==> src/rtl/mem_arb_pkg.sv <==
// Shared definitions for the unified-memory port arbiter.
// Holds the funct3 width codes and the owner encoding of the response slot.
package mem_arb_pkg;

  localparam logic [2:0] F3_B  = 3'b000;
  localparam logic [2:0] F3_H  = 3'b001;
  localparam logic [2:0] F3_W  = 3'b010;
  localparam logic [2:0] F3_BU = 3'b100;
  localparam logic [2:0] F3_HU = 3'b101;

  typedef enum logic [1:0] {
    NONE  = 2'd0,
    FETCH = 2'd1,
    LOAD  = 2'd2,
    STORE = 2'd3
  } owner_t;

endpackage

==> src/rtl/mem_port_arbiter.sv <==
// Single-port memory arbiter between instruction fetch and data access.
// Data has priority. A starvation counter forces a fetch grant after STARVE_MAX consecutive denials.
module mem_port_arbiter
  import mem_arb_pkg::*;
#(
  parameter int ADDR_W     = 8,
  parameter int DATA_W     = 32,
  parameter int STARVE_MAX = 3
) (
  input  logic              clk,
  input  logic              rst,
  input  logic              if_req,
  input  logic [ADDR_W-1:0] if_addr,
  output logic              if_gnt,
  output logic [DATA_W-1:0] if_rdata,
  output logic              if_valid,
  input  logic              d_req,
  input  logic              d_we,
  input  logic [2:0]        d_funct3,
  input  logic [ADDR_W-1:0] d_addr,
  input  logic [DATA_W-1:0] d_wdata,
  output logic              d_gnt,
  output logic [DATA_W-1:0] d_rdata,
  output logic              d_valid,
  output logic              m_read,
  output logic              m_write,
  output logic [2:0]        m_funct3,
  output logic [ADDR_W-1:0] m_addr,
  output logic [DATA_W-1:0] m_wdata,
  input  logic [DATA_W-1:0] m_rdata
);

  localparam logic [3:0] STARVE_LIM = 4'(STARVE_MAX);

  owner_t            owner_q, owner_d;
  logic [3:0]        starve_q, starve_d;
  logic [DATA_W-1:0] if_rdata_q, if_rdata_d;
  logic [DATA_W-1:0] d_rdata_q, d_rdata_d;
  logic              fetch_wins;

  // Grants are combinational so the memory sees the winner in the same cycle.
  always_comb begin
    fetch_wins = if_req & (~d_req | (starve_q == STARVE_LIM));
    if_gnt     = ~rst & fetch_wins;
    d_gnt      = ~rst & d_req & ~fetch_wins;

    m_read   = 1'b0;
    m_write  = 1'b0;
    m_funct3 = 3'b000;
    m_addr   = '0;
    m_wdata  = '0;
    if (if_gnt) begin
      m_read   = 1'b1;
      m_funct3 = F3_W;
      m_addr   = if_addr;
    end else if (d_gnt) begin
      m_read   = ~d_we;
      m_write  = d_we;
      m_funct3 = d_funct3;
      m_addr   = d_addr;
      m_wdata  = d_wdata;
    end
  end

  always_comb begin
    owner_d    = NONE;
    if_rdata_d = if_rdata_q;
    d_rdata_d  = d_rdata_q;
    if (if_gnt) begin
      owner_d    = FETCH;
      if_rdata_d = m_rdata;
    end else if (d_gnt) begin
      owner_d   = d_we ? STORE : LOAD;
      d_rdata_d = d_we ? '0 : m_rdata;
    end

    starve_d = '0;
    if (if_req & ~if_gnt)
      starve_d = (starve_q == STARVE_LIM) ? starve_q : starve_q + 4'd1;
  end

  always_ff @(posedge clk) begin
    if (rst) begin
      owner_q    <= NONE;
      starve_q   <= '0;
      if_rdata_q <= '0;
      d_rdata_q  <= '0;
    end else begin
      owner_q    <= owner_d;
      starve_q   <= starve_d;
      if_rdata_q <= if_rdata_d;
      d_rdata_q  <= d_rdata_d;
    end
  end

  assign if_rdata = if_rdata_q;
  assign d_rdata  = d_rdata_q;
  assign if_valid = (owner_q == FETCH);
  assign d_valid  = (owner_q == LOAD) || (owner_q == STORE);

endmodule

==> config.mk <==
export PLATFORM = asap7
export DESIGN_NAME = mem_port_arbiter
export DESIGN_NICKNAME = d
export VERILOG_FILES = /design/src/rtl/mem_arb_pkg.sv /design/src/rtl/mem_port_arbiter.sv
export SDC_FILE = /design/constraint.sdc
export NUM_CORES = 1
export LEC_CHECK = 0
export ABC_AREA = 0
export BUFFER_PORTS_ARGS = -buffer_cell BUFx2_ASAP7_75t_R
export CAP_MARGIN = 0
export CORE_ASPECT_RATIO = 1.4
export CORE_UTILIZATION = 42
export CORNER = TC
export CTS_BUF_LIST = BUFx4_ASAP7_75t_R BUFx8_ASAP7_75t_R BUFx16f_ASAP7_75t_R
export CTS_CLUSTER_DIAMETER = 10
export CTS_CLUSTER_SIZE = 20
export DETAILED_ROUTE_END_ITERATION = 7
export PLACE_DENSITY_LB_ADDON = 0.1
export SYNTH_ARGS = -nofsm -noshare
export SYNTH_HDL_FRONTEND = slang
export SYNTH_SLANG_ARGS = --single-unit
==> constraint.sdc <==
# times in ps, capacitances in fF
create_clock -name clk -period 220 [get_ports clk]
set_input_delay 0 -clock clk [delete_from_list [all_inputs] [get_ports clk]]
set_output_delay 0 -clock clk [all_outputs]
set_load 2 [all_outputs]
==> asap7_excerpts/config.mk <==
# From asap7/config.mk (excerpt)
# The design's config.mk overrides what is set with ?=.
export DONT_USE_CELLS          = *x1p*_ASAP7* *xp*_ASAP7*
export DONT_USE_CELLS          += SDF* ICG*
export IO_PLACER_H             ?= M4
export IO_PLACER_V             ?= M5
export MIN_ROUTING_LAYER       ?= M2
export MIN_CLK_ROUTING_LAYER   ?= M4
export MAX_ROUTING_LAYER       ?= M7
==> asap7_excerpts/tech.lef <==
# From asap7/lef/asap7_tech_1x_201209.lef (excerpt)
LAYER M2
  TYPE ROUTING ;
  DIRECTION HORIZONTAL ;
  WIDTH 0.018 ;
  PITCH 0.045 0.036 ;
END M2
LAYER M3
  TYPE ROUTING ;
  DIRECTION VERTICAL ;
  PITCH 0.036 ;
  WIDTH 0.018 ;
END M3
LAYER M4
  TYPE ROUTING ;
  DIRECTION HORIZONTAL ;
  PITCH 0.048 ;
  WIDTH 0.024 ;
END M4
LAYER M5
  TYPE ROUTING ;
  DIRECTION VERTICAL ;
  PITCH 0.048 ;
  WIDTH 0.024 ;
END M5
LAYER M6
  TYPE ROUTING ;
  DIRECTION HORIZONTAL ;
  PITCH 0.064 ;
  WIDTH 0.032 ;
END M6
LAYER M7
  TYPE ROUTING ;
  DIRECTION VERTICAL ;
  PITCH 0.064 ;
  WIDTH 0.032 ;
  TYPE ROUTING ;
  DIRECTION VERTICAL ;
END M7
# From asap7/lef/asap7sc7p5t_28_R_1x_220121a.lef (excerpt)
SITE asap7sc7p5t
  CLASS CORE ;
  SIZE 0.054 BY 0.270 ;
END asap7sc7p5t
==> asap7_excerpts/setRC.tcl <==
# From asap7/setRC.tcl (excerpt)
# Resistance in kohm and capacitance in fF, per um of wire. Final timing uses extracted values instead.
set_layer_rc -layer M2 -resistance 4.62311E-02 -capacitance 1.84542E-01
set_layer_rc -layer M3 -resistance 3.63251E-02 -capacitance 1.53955E-01
set_layer_rc -layer M4 -resistance 2.03083E-02 -capacitance 1.89434E-01
set_layer_rc -layer M5 -resistance 1.93005E-02 -capacitance 1.71593E-01
set_layer_rc -layer M6 -resistance 1.18619E-02 -capacitance 1.76146E-01
set_layer_rc -layer M7 -resistance 1.25311E-02 -capacitance 1.47030E-01
set_wire_rc -signal -resistance 3.23151E-02 -capacitance 1.73323E-01
set_wire_rc -clock -resistance 5.13971E-02 -capacitance 1.44549E-01
==> asap7_excerpts/cells.lib <==
/* An excerpt, not the whole library; the values are those that the flow read. Cells: for some kinds
   of gate, the type with the most total area after synthesis. It also covers part of the worst
   setup path after synthesis. Some of that path's arcs have their delay table, with only the index
   points near the path's slews and loads. All files have the units and conditions of the first.
   Everything else is left out. */
/* asap7/lib/NLDM/asap7sc7p5t_AO_RVT_TT_nldm_211120.lib.gz */
library (asap7sc7p5t_AO_RVT_TT_nldm_211120) {
  delay_model : table_lookup;
  capacitive_load_unit (1,ff);
  leakage_power_unit : "1pW";
  time_unit : "1ps";
  voltage_unit : "1V";
  nom_temperature : 25;
  nom_voltage : 0.7;
  operating_conditions (PVT_0P7V_25C) {
    process : 1;
    temperature : 25;
    voltage : 0.7;
  }
  lu_table_template (delay_template_7x7_x1) {
    variable_1 : input_net_transition;
    variable_2 : total_output_net_capacitance;
  }
  cell (AO21x1_ASAP7_75t_R) {
    area : 0.08748;
    leakage_power () {
      value : 121.333;
    }
    pin (Y) {
      direction : output;
      function : "(A1 * A2) + (B)";
      max_capacitance : 46.08;
      timing () {
        related_pin : "A2";
        timing_sense : positive_unate;
        timing_type : combinational;
        cell_rise (delay_template_7x7_x1) {
          index_1 ("20, 40");
          index_2 ("0.72, 1.44");
          values ( \
            "21.2231, 24.5057", \
            "25.2341, 28.6033" \
          );
        }
      }
    }
    pin (A1) {
      direction : input;
      capacitance : 0.556025;
      rise_capacitance : 0.556025;
      fall_capacitance : 0.547479;
    }
    pin (A2) {
      direction : input;
      capacitance : 0.57002;
      rise_capacitance : 0.57002;
      fall_capacitance : 0.56961;
    }
    pin (B) {
      direction : input;
      capacitance : 0.570737;
      rise_capacitance : 0.56451;
      fall_capacitance : 0.570737;
    }
  }
}
/* asap7/lib/NLDM/asap7sc7p5t_INVBUF_RVT_TT_nldm_220122.lib.gz */
library (asap7sc7p5t_INVBUF_RVT_TT_nldm_211120) {
  lu_table_template (delay_template_7x7_x1) {
    variable_1 : input_net_transition;
    variable_2 : total_output_net_capacitance;
  }
  cell (BUFx3_ASAP7_75t_R) {
    area : 0.08748;
    pin (Y) {
      direction : output;
      function : "A";
      max_capacitance : 92.16;
      timing () {
        related_pin : "A";
        timing_sense : positive_unate;
        timing_type : combinational;
        cell_rise (delay_template_7x7_x1) {
          index_1 ("20, 40");
          index_2 ("2.88, 5.76");
          values ( \
            "22.7706, 26.961", \
            "28.069, 32.3295" \
          );
        }
      }
    }
    pin (A) {
      direction : input;
      capacitance : 0.62959;
      rise_capacitance : 0.62959;
      fall_capacitance : 0.629566;
    }
  }
  cell (INVx1_ASAP7_75t_R) {
    area : 0.04374;
    leakage_power () {
      value : 51.1588;
    }
    pin (Y) {
      direction : output;
      function : "!A";
      max_capacitance : 46.08;
    }
    pin (A) {
      direction : input;
      capacitance : 0.619928;
      rise_capacitance : 0.619928;
      fall_capacitance : 0.619647;
    }
  }
}
/* asap7/lib/NLDM/asap7sc7p5t_OA_RVT_TT_nldm_211120.lib.gz */
library (asap7sc7p5t_OA_RVT_TT_nldm_211120) {
  lu_table_template (delay_template_7x7_x1) {
    variable_1 : input_net_transition;
    variable_2 : total_output_net_capacitance;
  }
  cell (OA211x2_ASAP7_75t_R) {
    area : 0.11664;
    leakage_power () {
      value : 158.446;
    }
    pin (Y) {
      direction : output;
      function : "(A1 * B * C) + (A2 * B * C)";
      max_capacitance : 92.16;
    }
    pin (A1) {
      direction : input;
      capacitance : 0.488092;
      rise_capacitance : 0.483123;
      fall_capacitance : 0.488092;
    }
    pin (A2) {
      direction : input;
      capacitance : 0.516908;
      rise_capacitance : 0.516651;
      fall_capacitance : 0.516908;
    }
    pin (B) {
      direction : input;
      capacitance : 0.393812;
      rise_capacitance : 0.393812;
      fall_capacitance : 0.387549;
    }
    pin (C) {
      direction : input;
      capacitance : 0.404454;
      rise_capacitance : 0.404454;
      fall_capacitance : 0.395856;
    }
  }
  cell (OA21x2_ASAP7_75t_R) {
    area : 0.10206;
    pin (Y) {
      direction : output;
      function : "(A1 * B) + (A2 * B)";
      max_capacitance : 92.16;
      timing () {
        related_pin : "A1";
        timing_sense : positive_unate;
        timing_type : combinational;
        cell_fall (delay_template_7x7_x1) {
          index_1 ("10, 20");
          index_2 ("2.88, 5.76, 11.52, 23.04");
          values ( \
            "28.5936, 34.3381, 44.4101, 63.4601", \
            "31.1131, 36.8611, 46.9376, 66.0017" \
          );
        }
      }
    }
    pin (A1) {
      direction : input;
      capacitance : 0.554684;
      rise_capacitance : 0.547145;
      fall_capacitance : 0.554684;
    }
    pin (A2) {
      direction : input;
      capacitance : 0.584891;
      rise_capacitance : 0.583924;
      fall_capacitance : 0.584891;
    }
    pin (B) {
      direction : input;
      capacitance : 0.572654;
      rise_capacitance : 0.572654;
      fall_capacitance : 0.565111;
    }
  }
}
/* asap7/lib/NLDM/asap7sc7p5t_SEQ_RVT_TT_nldm_220123.lib */
library (asap7sc7p5t_SEQ_RVT_TT_nldm_220123) {
  lu_table_template (delay_template_7x7) {
    variable_1 : input_net_transition;
    variable_2 : total_output_net_capacitance;
  }
  cell (DFFHQNx1_ASAP7_75t_R) {
    area : 0.2916;
    leakage_power () {
      value : 229.737;
    }
    pin (QN) {
      direction : output;
      function : "IQN";
      max_capacitance : 46.08;
      timing () {
        related_pin : "CLK";
        timing_sense : non_unate;
        timing_type : rising_edge;
        cell_fall (delay_template_7x7) {
          index_1 ("5, 10, 20");
          index_2 ("1.44, 2.88, 5.76");
          values ( \
            "50.6291, 58.9449, 71.3712", \
            "52.3665, 60.6831, 73.1098", \
            "55.6394, 63.9543, 76.3841" \
          );
        }
      }
    }
    pin (CLK) {
      direction : input;
      capacitance : 0.474736;
      rise_capacitance : 0.474467;
      fall_capacitance : 0.474736;
    }
    pin (D) {
      direction : input;
      capacitance : 0.558822;
      rise_capacitance : 0.558822;
      fall_capacitance : 0.555706;
    }
    ff (IQN,IQNN) {
      clocked_on : "CLK";
      next_state : "!D";
    }
  }
}
/* asap7/lib/NLDM/asap7sc7p5t_SIMPLE_RVT_TT_nldm_211120.lib.gz */
library (asap7sc7p5t_SIMPLE_RVT_TT_nldm_211120) {
  lu_table_template (delay_template_7x7_x1) {
    variable_1 : input_net_transition;
    variable_2 : total_output_net_capacitance;
  }
  cell (AND3x1_ASAP7_75t_R) {
    area : 0.08748;
    leakage_power () {
      value : 100.76;
    }
    pin (Y) {
      direction : output;
      function : "(A * B * C)";
      max_capacitance : 46.08;
    }
    pin (A) {
      direction : input;
      capacitance : 0.589755;
      rise_capacitance : 0.589102;
      fall_capacitance : 0.589755;
    }
    pin (B) {
      direction : input;
      capacitance : 0.553015;
      rise_capacitance : 0.553015;
      fall_capacitance : 0.541101;
    }
    pin (C) {
      direction : input;
      capacitance : 0.55229;
      rise_capacitance : 0.55229;
      fall_capacitance : 0.539277;
    }
  }
  cell (NOR3x2_ASAP7_75t_R) {
    area : 0.2916;
    pin (Y) {
      direction : output;
      function : "(!A * !B * !C)";
      max_capacitance : 92.16;
      timing () {
        related_pin : "C";
        timing_sense : negative_unate;
        timing_type : combinational;
        cell_rise (delay_template_7x7_x1) {
          index_1 ("20, 40");
          index_2 ("2.88, 5.76");
          values ( \
            "19.035, 24.8371", \
            "22.4728, 28.8302" \
          );
        }
      }
    }
    pin (A) {
      direction : input;
      capacitance : 2.66285;
      rise_capacitance : 2.66285;
      fall_capacitance : 2.65501;
    }
    pin (B) {
      direction : input;
      capacitance : 2.60414;
      rise_capacitance : 2.50222;
      fall_capacitance : 2.60414;
    }
    pin (C) {
      direction : input;
      capacitance : 2.40228;
      rise_capacitance : 2.28919;
      fall_capacitance : 2.40228;
    }
  }
}
[Cells and area after synthesis, for the excerpt's cell types]
Instances and area
  DFFHQNx1: count 70, area of all instances 20.412 um^2
  AND3x1: count 68, area of all instances 5.949 um^2
  OA211x2: count 32, area of all instances 3.732 um^2
  OA21x2: count 33, area of all instances 3.368 um^2
  AO21x1: count 34, area of all instances 2.974 um^2
  INVx1: count 68, area of all instances 2.974 um^2
  BUFx3: count 4, area of all instances 0.350 um^2
  NOR3x2: count 1, area of all instances 0.292 um^2
  types not in the excerpt (16): count 89, area of all instances 8.325 um^2
  total: count 399, area of all instances 48.376 um^2

[Slew, load and delay along the worst setup path after synthesis]
Ideal clock, no wire load.
Launch
  path kind: flip-flop to flip-flop
  clock arrival at the launching flip-flop: 0.0 ps
Arcs
  DFFHQNx1: arc CLK -> QN, edges rise -> fall, input slew 0.0 ps, fanout 5, load capacitance 4.15 fF, arc delay 62.7 ps, arrival at the output 62.7 ps
  OR2x6: arc A -> Y, edges fall -> fall, input slew 43.0 ps, fanout 4, load capacitance 2.97 fF, arc delay 37.0 ps, arrival at the output 99.7 ps
  OA21x2: arc A1 -> Y, edges fall -> fall, input slew 12.1 ps, fanout 7, load capacitance 7.36 fF, arc delay 37.7 ps, arrival at the output 137.4 ps
  NOR3x2: arc C -> Y, edges fall -> rise, input slew 30.7 ps, fanout 8, load capacitance 5.24 fF, arc delay 25.9 ps, arrival at the output 163.2 ps
  BUFx3: arc A -> Y, edges rise -> rise, input slew 32.1 ps, fanout 10, load capacitance 5.70 fF, arc delay 30.1 ps, arrival at the output 193.4 ps
  AO21x1: arc A2 -> Y, edges rise -> rise, input slew 21.3 ps, fanout 1, load capacitance 0.56 fF, arc delay 20.7 ps, arrival at the output 214.1 ps
End of the path
  arrival time: 214.1 ps
  required time: 200.1 ps
  setup slack: -13.9 ps

==> results.txt <==
STA puts the critical path data required time at approximately 220 ps. The detailed router placed between 4000 and 5000 vias in this run. The post-route DRC violation count is 0. The largest individual stage delay along the critical path comes from the cell DFFHQNx1_ASAP7_75t_R.

The via count normalized by instance count is around 6.0. The sequential share of power came out at 0.454. The worst-margin pin slew came out at 91.2 ps.

The combined global-route utilization of all metal layers is 0.110. The number of buffers inserted by port buffering came out at 200. The number of buffers and inverters on the critical path came out at 3. The x dimension of the die came out at 11.1 um.

The total leakage power is 82.5 nW. The placed wire-length estimate came out at between 1000 and 1500 um. The first-pass detailed-route iteration total came out at 3. Broken down by cell family, the worst path's largest delay share belongs to buffers and inverters. The kind of end point of the critical path is an output port. The peak fanout along the critical path is 6. The count of different cell masters after synthesis came out at 24. In this run the deepest clock path goes through 2 buffers. The total nets after synthesis came out at between 400 and 500. For this block, the initial DRC count from the detailed router was approximately 120. The internal power of the cells is approximately 0.64 mW. The maximum resistive drop on vdd came out at roughly 3600 uV. The fraction of power spent switching nets is 0.277. The number of sinks on the clock net is 70. The sequential element share of the synthesized area is 0.422. The number of clock buffers inserted by TritonCTS is 9.

Entering global routing, the biggest net connects 34 pins. The slack of the critical path is -65.9 ps. The startpoint-to-endpoint class of the critical path is reg2out. The count of nets left with antenna violations once routing finished came out at 0. The floorplan core area is 112 sq um. The maximum achievable frequency came out at about 3.5 GHz.

The final setup skew came out at about 3.5 ps. The worst-case setup slack after placement came out at -2.77 ps. The ratio of cells with drive above 1 in the final layout came out at 0.650. The combinational power share came out at 0.256. The critical path startpoint category is a flop. Traced cell by cell, the critical path runs through OR2x6 -> OA31x2 -> BUFx12f -> BUFx6f -> AND3x1 -> BUFx3.

Adding up every negative setup slack in the final design gives -3667 ps. The final reports fail on negative setup slack. The detailed-route wire length per cell is roughly 1.8 um.

The initial utilization of the core area, before any placement, comes to 0.432. The share of total power dissipated in the clock network is 0.290. The area growth from synthesis to layout came out at 63.4%. The CTS clock-pin slew for the worst setup and hold paths came out at ~24 ps. The final antenna diode count is 0. The count of endpoints failing hold in the final timing report came out at 0. The sum of overflow across all layers after global routing is 0. The synthesized design contains 70 register bits.

For this run, the slowest stage of the critical path takes around 60 ps. The final period utilization came out at 1.30. The count of warnings emitted by yosys came out at 1. The number of endpoints failing setup at the final stage came out at roughly 110. Clock tree synthesis selected as its root buffer the cell BUFx4_ASAP7_75t_R.

The synthesized area per cell is 0.121 sq um. The cell count after synthesis came out at between 300 and 400. The synthesized netlist occupies a cell area of just under 50 sq um. From bottom edge to top edge, the die measures 14.7 um. The cell row count is 46.

The total power per unit cell area came out at around 11000 nW/um^2. The weighted congestion at the end of routability-driven global placement came out at about 0.57. TritonCTS built the clock tree.

The final-stage net count is approximately 810. The type of the tightest min-delay check is in2reg. Summed over all layers, the routed wires come to around 1500 um. Measured against its own limit, the worst slew margin works out to 0.715. For this design the top-level I/O count stands at about 200. The critical path arrival came out at approximately 290 ps.

The run finished, with violations left. The number of global-route vias before repair was 4982. For the finished layout, the period the worst path requires is 286 ps. The area of the die is between 150 and 200 sq um. The count of max-cap constraint violations came out at 0. The number of pins with negative max-slew slack in the final report came out at 0. Setup repair after global routing could not meet its margin everywhere. The first global-routing pass estimated about 2300 um of wire.

For the worst-skew pair, the clock arrives at the later sink with an insertion delay of around 62 ps. The switching power of the nets is ~0.24 mW. The H-tree was split into 3 levels.
## final timing paths
path,start,to,slack (ps),depth (start not counted)
worst min-delay path,m_rdata[18],if_rdata[18],6,5
worst max-delay path,starve_q[0],m_wdata[15],-66,6
worst max register to register,starve_q[0],d_rdata[16],-31,7
worst min register to register,starve_q[0],starve_q[0],81,2
## cell usage after synthesis
master                 n  area, sq um
AND2x2_ASAP7_75t_R    35         3.06
AND3x1_ASAP7_75t_R    68         5.95
AND3x2_ASAP7_75t_R     1        0.102
AND4x1_ASAP7_75t_R     2        0.204
AO21x1_ASAP7_75t_R    34         2.97
AO31x2_ASAP7_75t_R     1        0.233
AO32x1_ASAP7_75t_R     8        0.933
BUFx2_ASAP7_75t_R     26         1.90
BUFx3_ASAP7_75t_R      4        0.350
BUFx4f_ASAP7_75t_R     2        0.233
BUFx6f_ASAP7_75t_R     3        0.437
DFFHQNx1_ASAP7_75t_R  70         20.4
INVx1_ASAP7_75t_R     68         2.97
INVx2_ASAP7_75t_R      1       0.0583
NAND2x1_ASAP7_75t_R    3        0.262
NOR2x1_ASAP7_75t_R     2        0.175
NOR3x2_ASAP7_75t_R     1        0.292
OA211x2_ASAP7_75t_R   32         3.73
OA21x2_ASAP7_75t_R    33         3.37
OA31x2_ASAP7_75t_R     1        0.219
OR2x2_ASAP7_75t_R      1       0.0875
OR2x6_ASAP7_75t_R      1        0.175
OR3x1_ASAP7_75t_R      1       0.0875
XOR2x2_ASAP7_75t_R     1        0.160
## power by group through the flow
stage	Sequential, mW	Combinational [mW]	Clock (mW)
final	0.398	0.225	0.255
after global routing	0.399	0.235	0.267
after CTS	0.399	0.219	0.255
after detailed placement	0.414	0.171	0
after global placement	0.414	0.170	0
after floorplan	0.414	0.100	0
## final cells by class
type                            instances  area (sq um)
Clock buffer                           11          1.27
Clock inverter                          5         0.394
Fill cell                             600          33.0
Inverter                               69          3.05
Multi-Input combinational cell        225          22.1
Sequential cell                        70          20.4
Tap cell                               92          2.68
Timing Repair Buffer                  349          29.2
## sequential cells by signal (all words and copies together), names as in the netlist
name / flops
d_rdata: 32
starve_q: 4
if_rdata: 32
owner_q: 2
## per-stage QoR
step | util | hold slack [ps] | total power [mW] | instances | instance area [sq um]
2_1_floorplan | - | 1.85 | 0.514 | 399 | 48.6
3_3_place_gp | 0.586 | 25.2 | 0.584 | 680 | 65.6
3_5_place_dp | 0.586 | 25.5 | 0.585 | 680 | 65.6
4_1_cts | 0.697 | 4.59 | 0.873 | 817 | 78.1
5_1_grt | 0.706 | 3.56 | 0.901 | 821 | 79.0
6_report | 0.706 | 6.46 | 0.878 | 821 | 79.0
## repair_timing
| item | in CTS | in global routing |
|---|---|---|
| hold buffers | 106 | 0 |
| setup buffers | 11 | 2 |
| cloned | 4 | 4 |
| endpoints found under the setup margin | 77 | 112 |
| resized for setup | 55 | 18 |
| hold endpoints to repair | 69 | 0 |
| pin swaps | 19 | 9 |
## routing by layer
layer  wire length, um  track usage
M2                 493        0.204
M3                 736        0.230
M4                 161       0.0476
M5                 105       0.0551
M6                   0            0
M7                   0            0
## cell usage in the layout (no fill, tap or decap), drive strengths merged
cell	synthesis	routed
BUF	35	360
INV	69	74
DFFHQN	70	70
AND3	69	69
AND2	35	35
AO21	34	34
OA21	33	33
OA211	32	32
AO32	8	8
NAND2	3	3
NOR2	2	2
AND4	2	2
OR2	2	2
OA31	1	1
NOR3	1	1
AO31	1	1
OR3	1	1
XOR2	1	1
## logic make-up (layout without fill, tap and decap cells)
| group | after synthesis | after routing | synth area share |
|---|---|---|---|
| compound gates | 109 | 109 | 0.237 |
| xor+xnor | 1 | 1 | 0.00332 |
| buf+inv | 104 | 434 | 0.123 |
| flops | 70 | 70 | 0.422 |
| simple gates | 115 | 115 | 0.215 |
## worst register-to-register path, stage delays in order (launching register included)
cell and delay, ps:
DFFHQNx1_ASAP7_75t_R 60, OR2x6_ASAP7_75t_R 28, OA31x2_ASAP7_75t_R 45, BUFx12f_ASAP7_75t_R 27, BUFx6f_ASAP7_75t_R 17, BUFx6f_ASAP7_75t_R 17
AND3x1_ASAP7_75t_R 25, OA21x2_ASAP7_75t_R 21
Note: power is estimated with default switching activity, not from simulation.
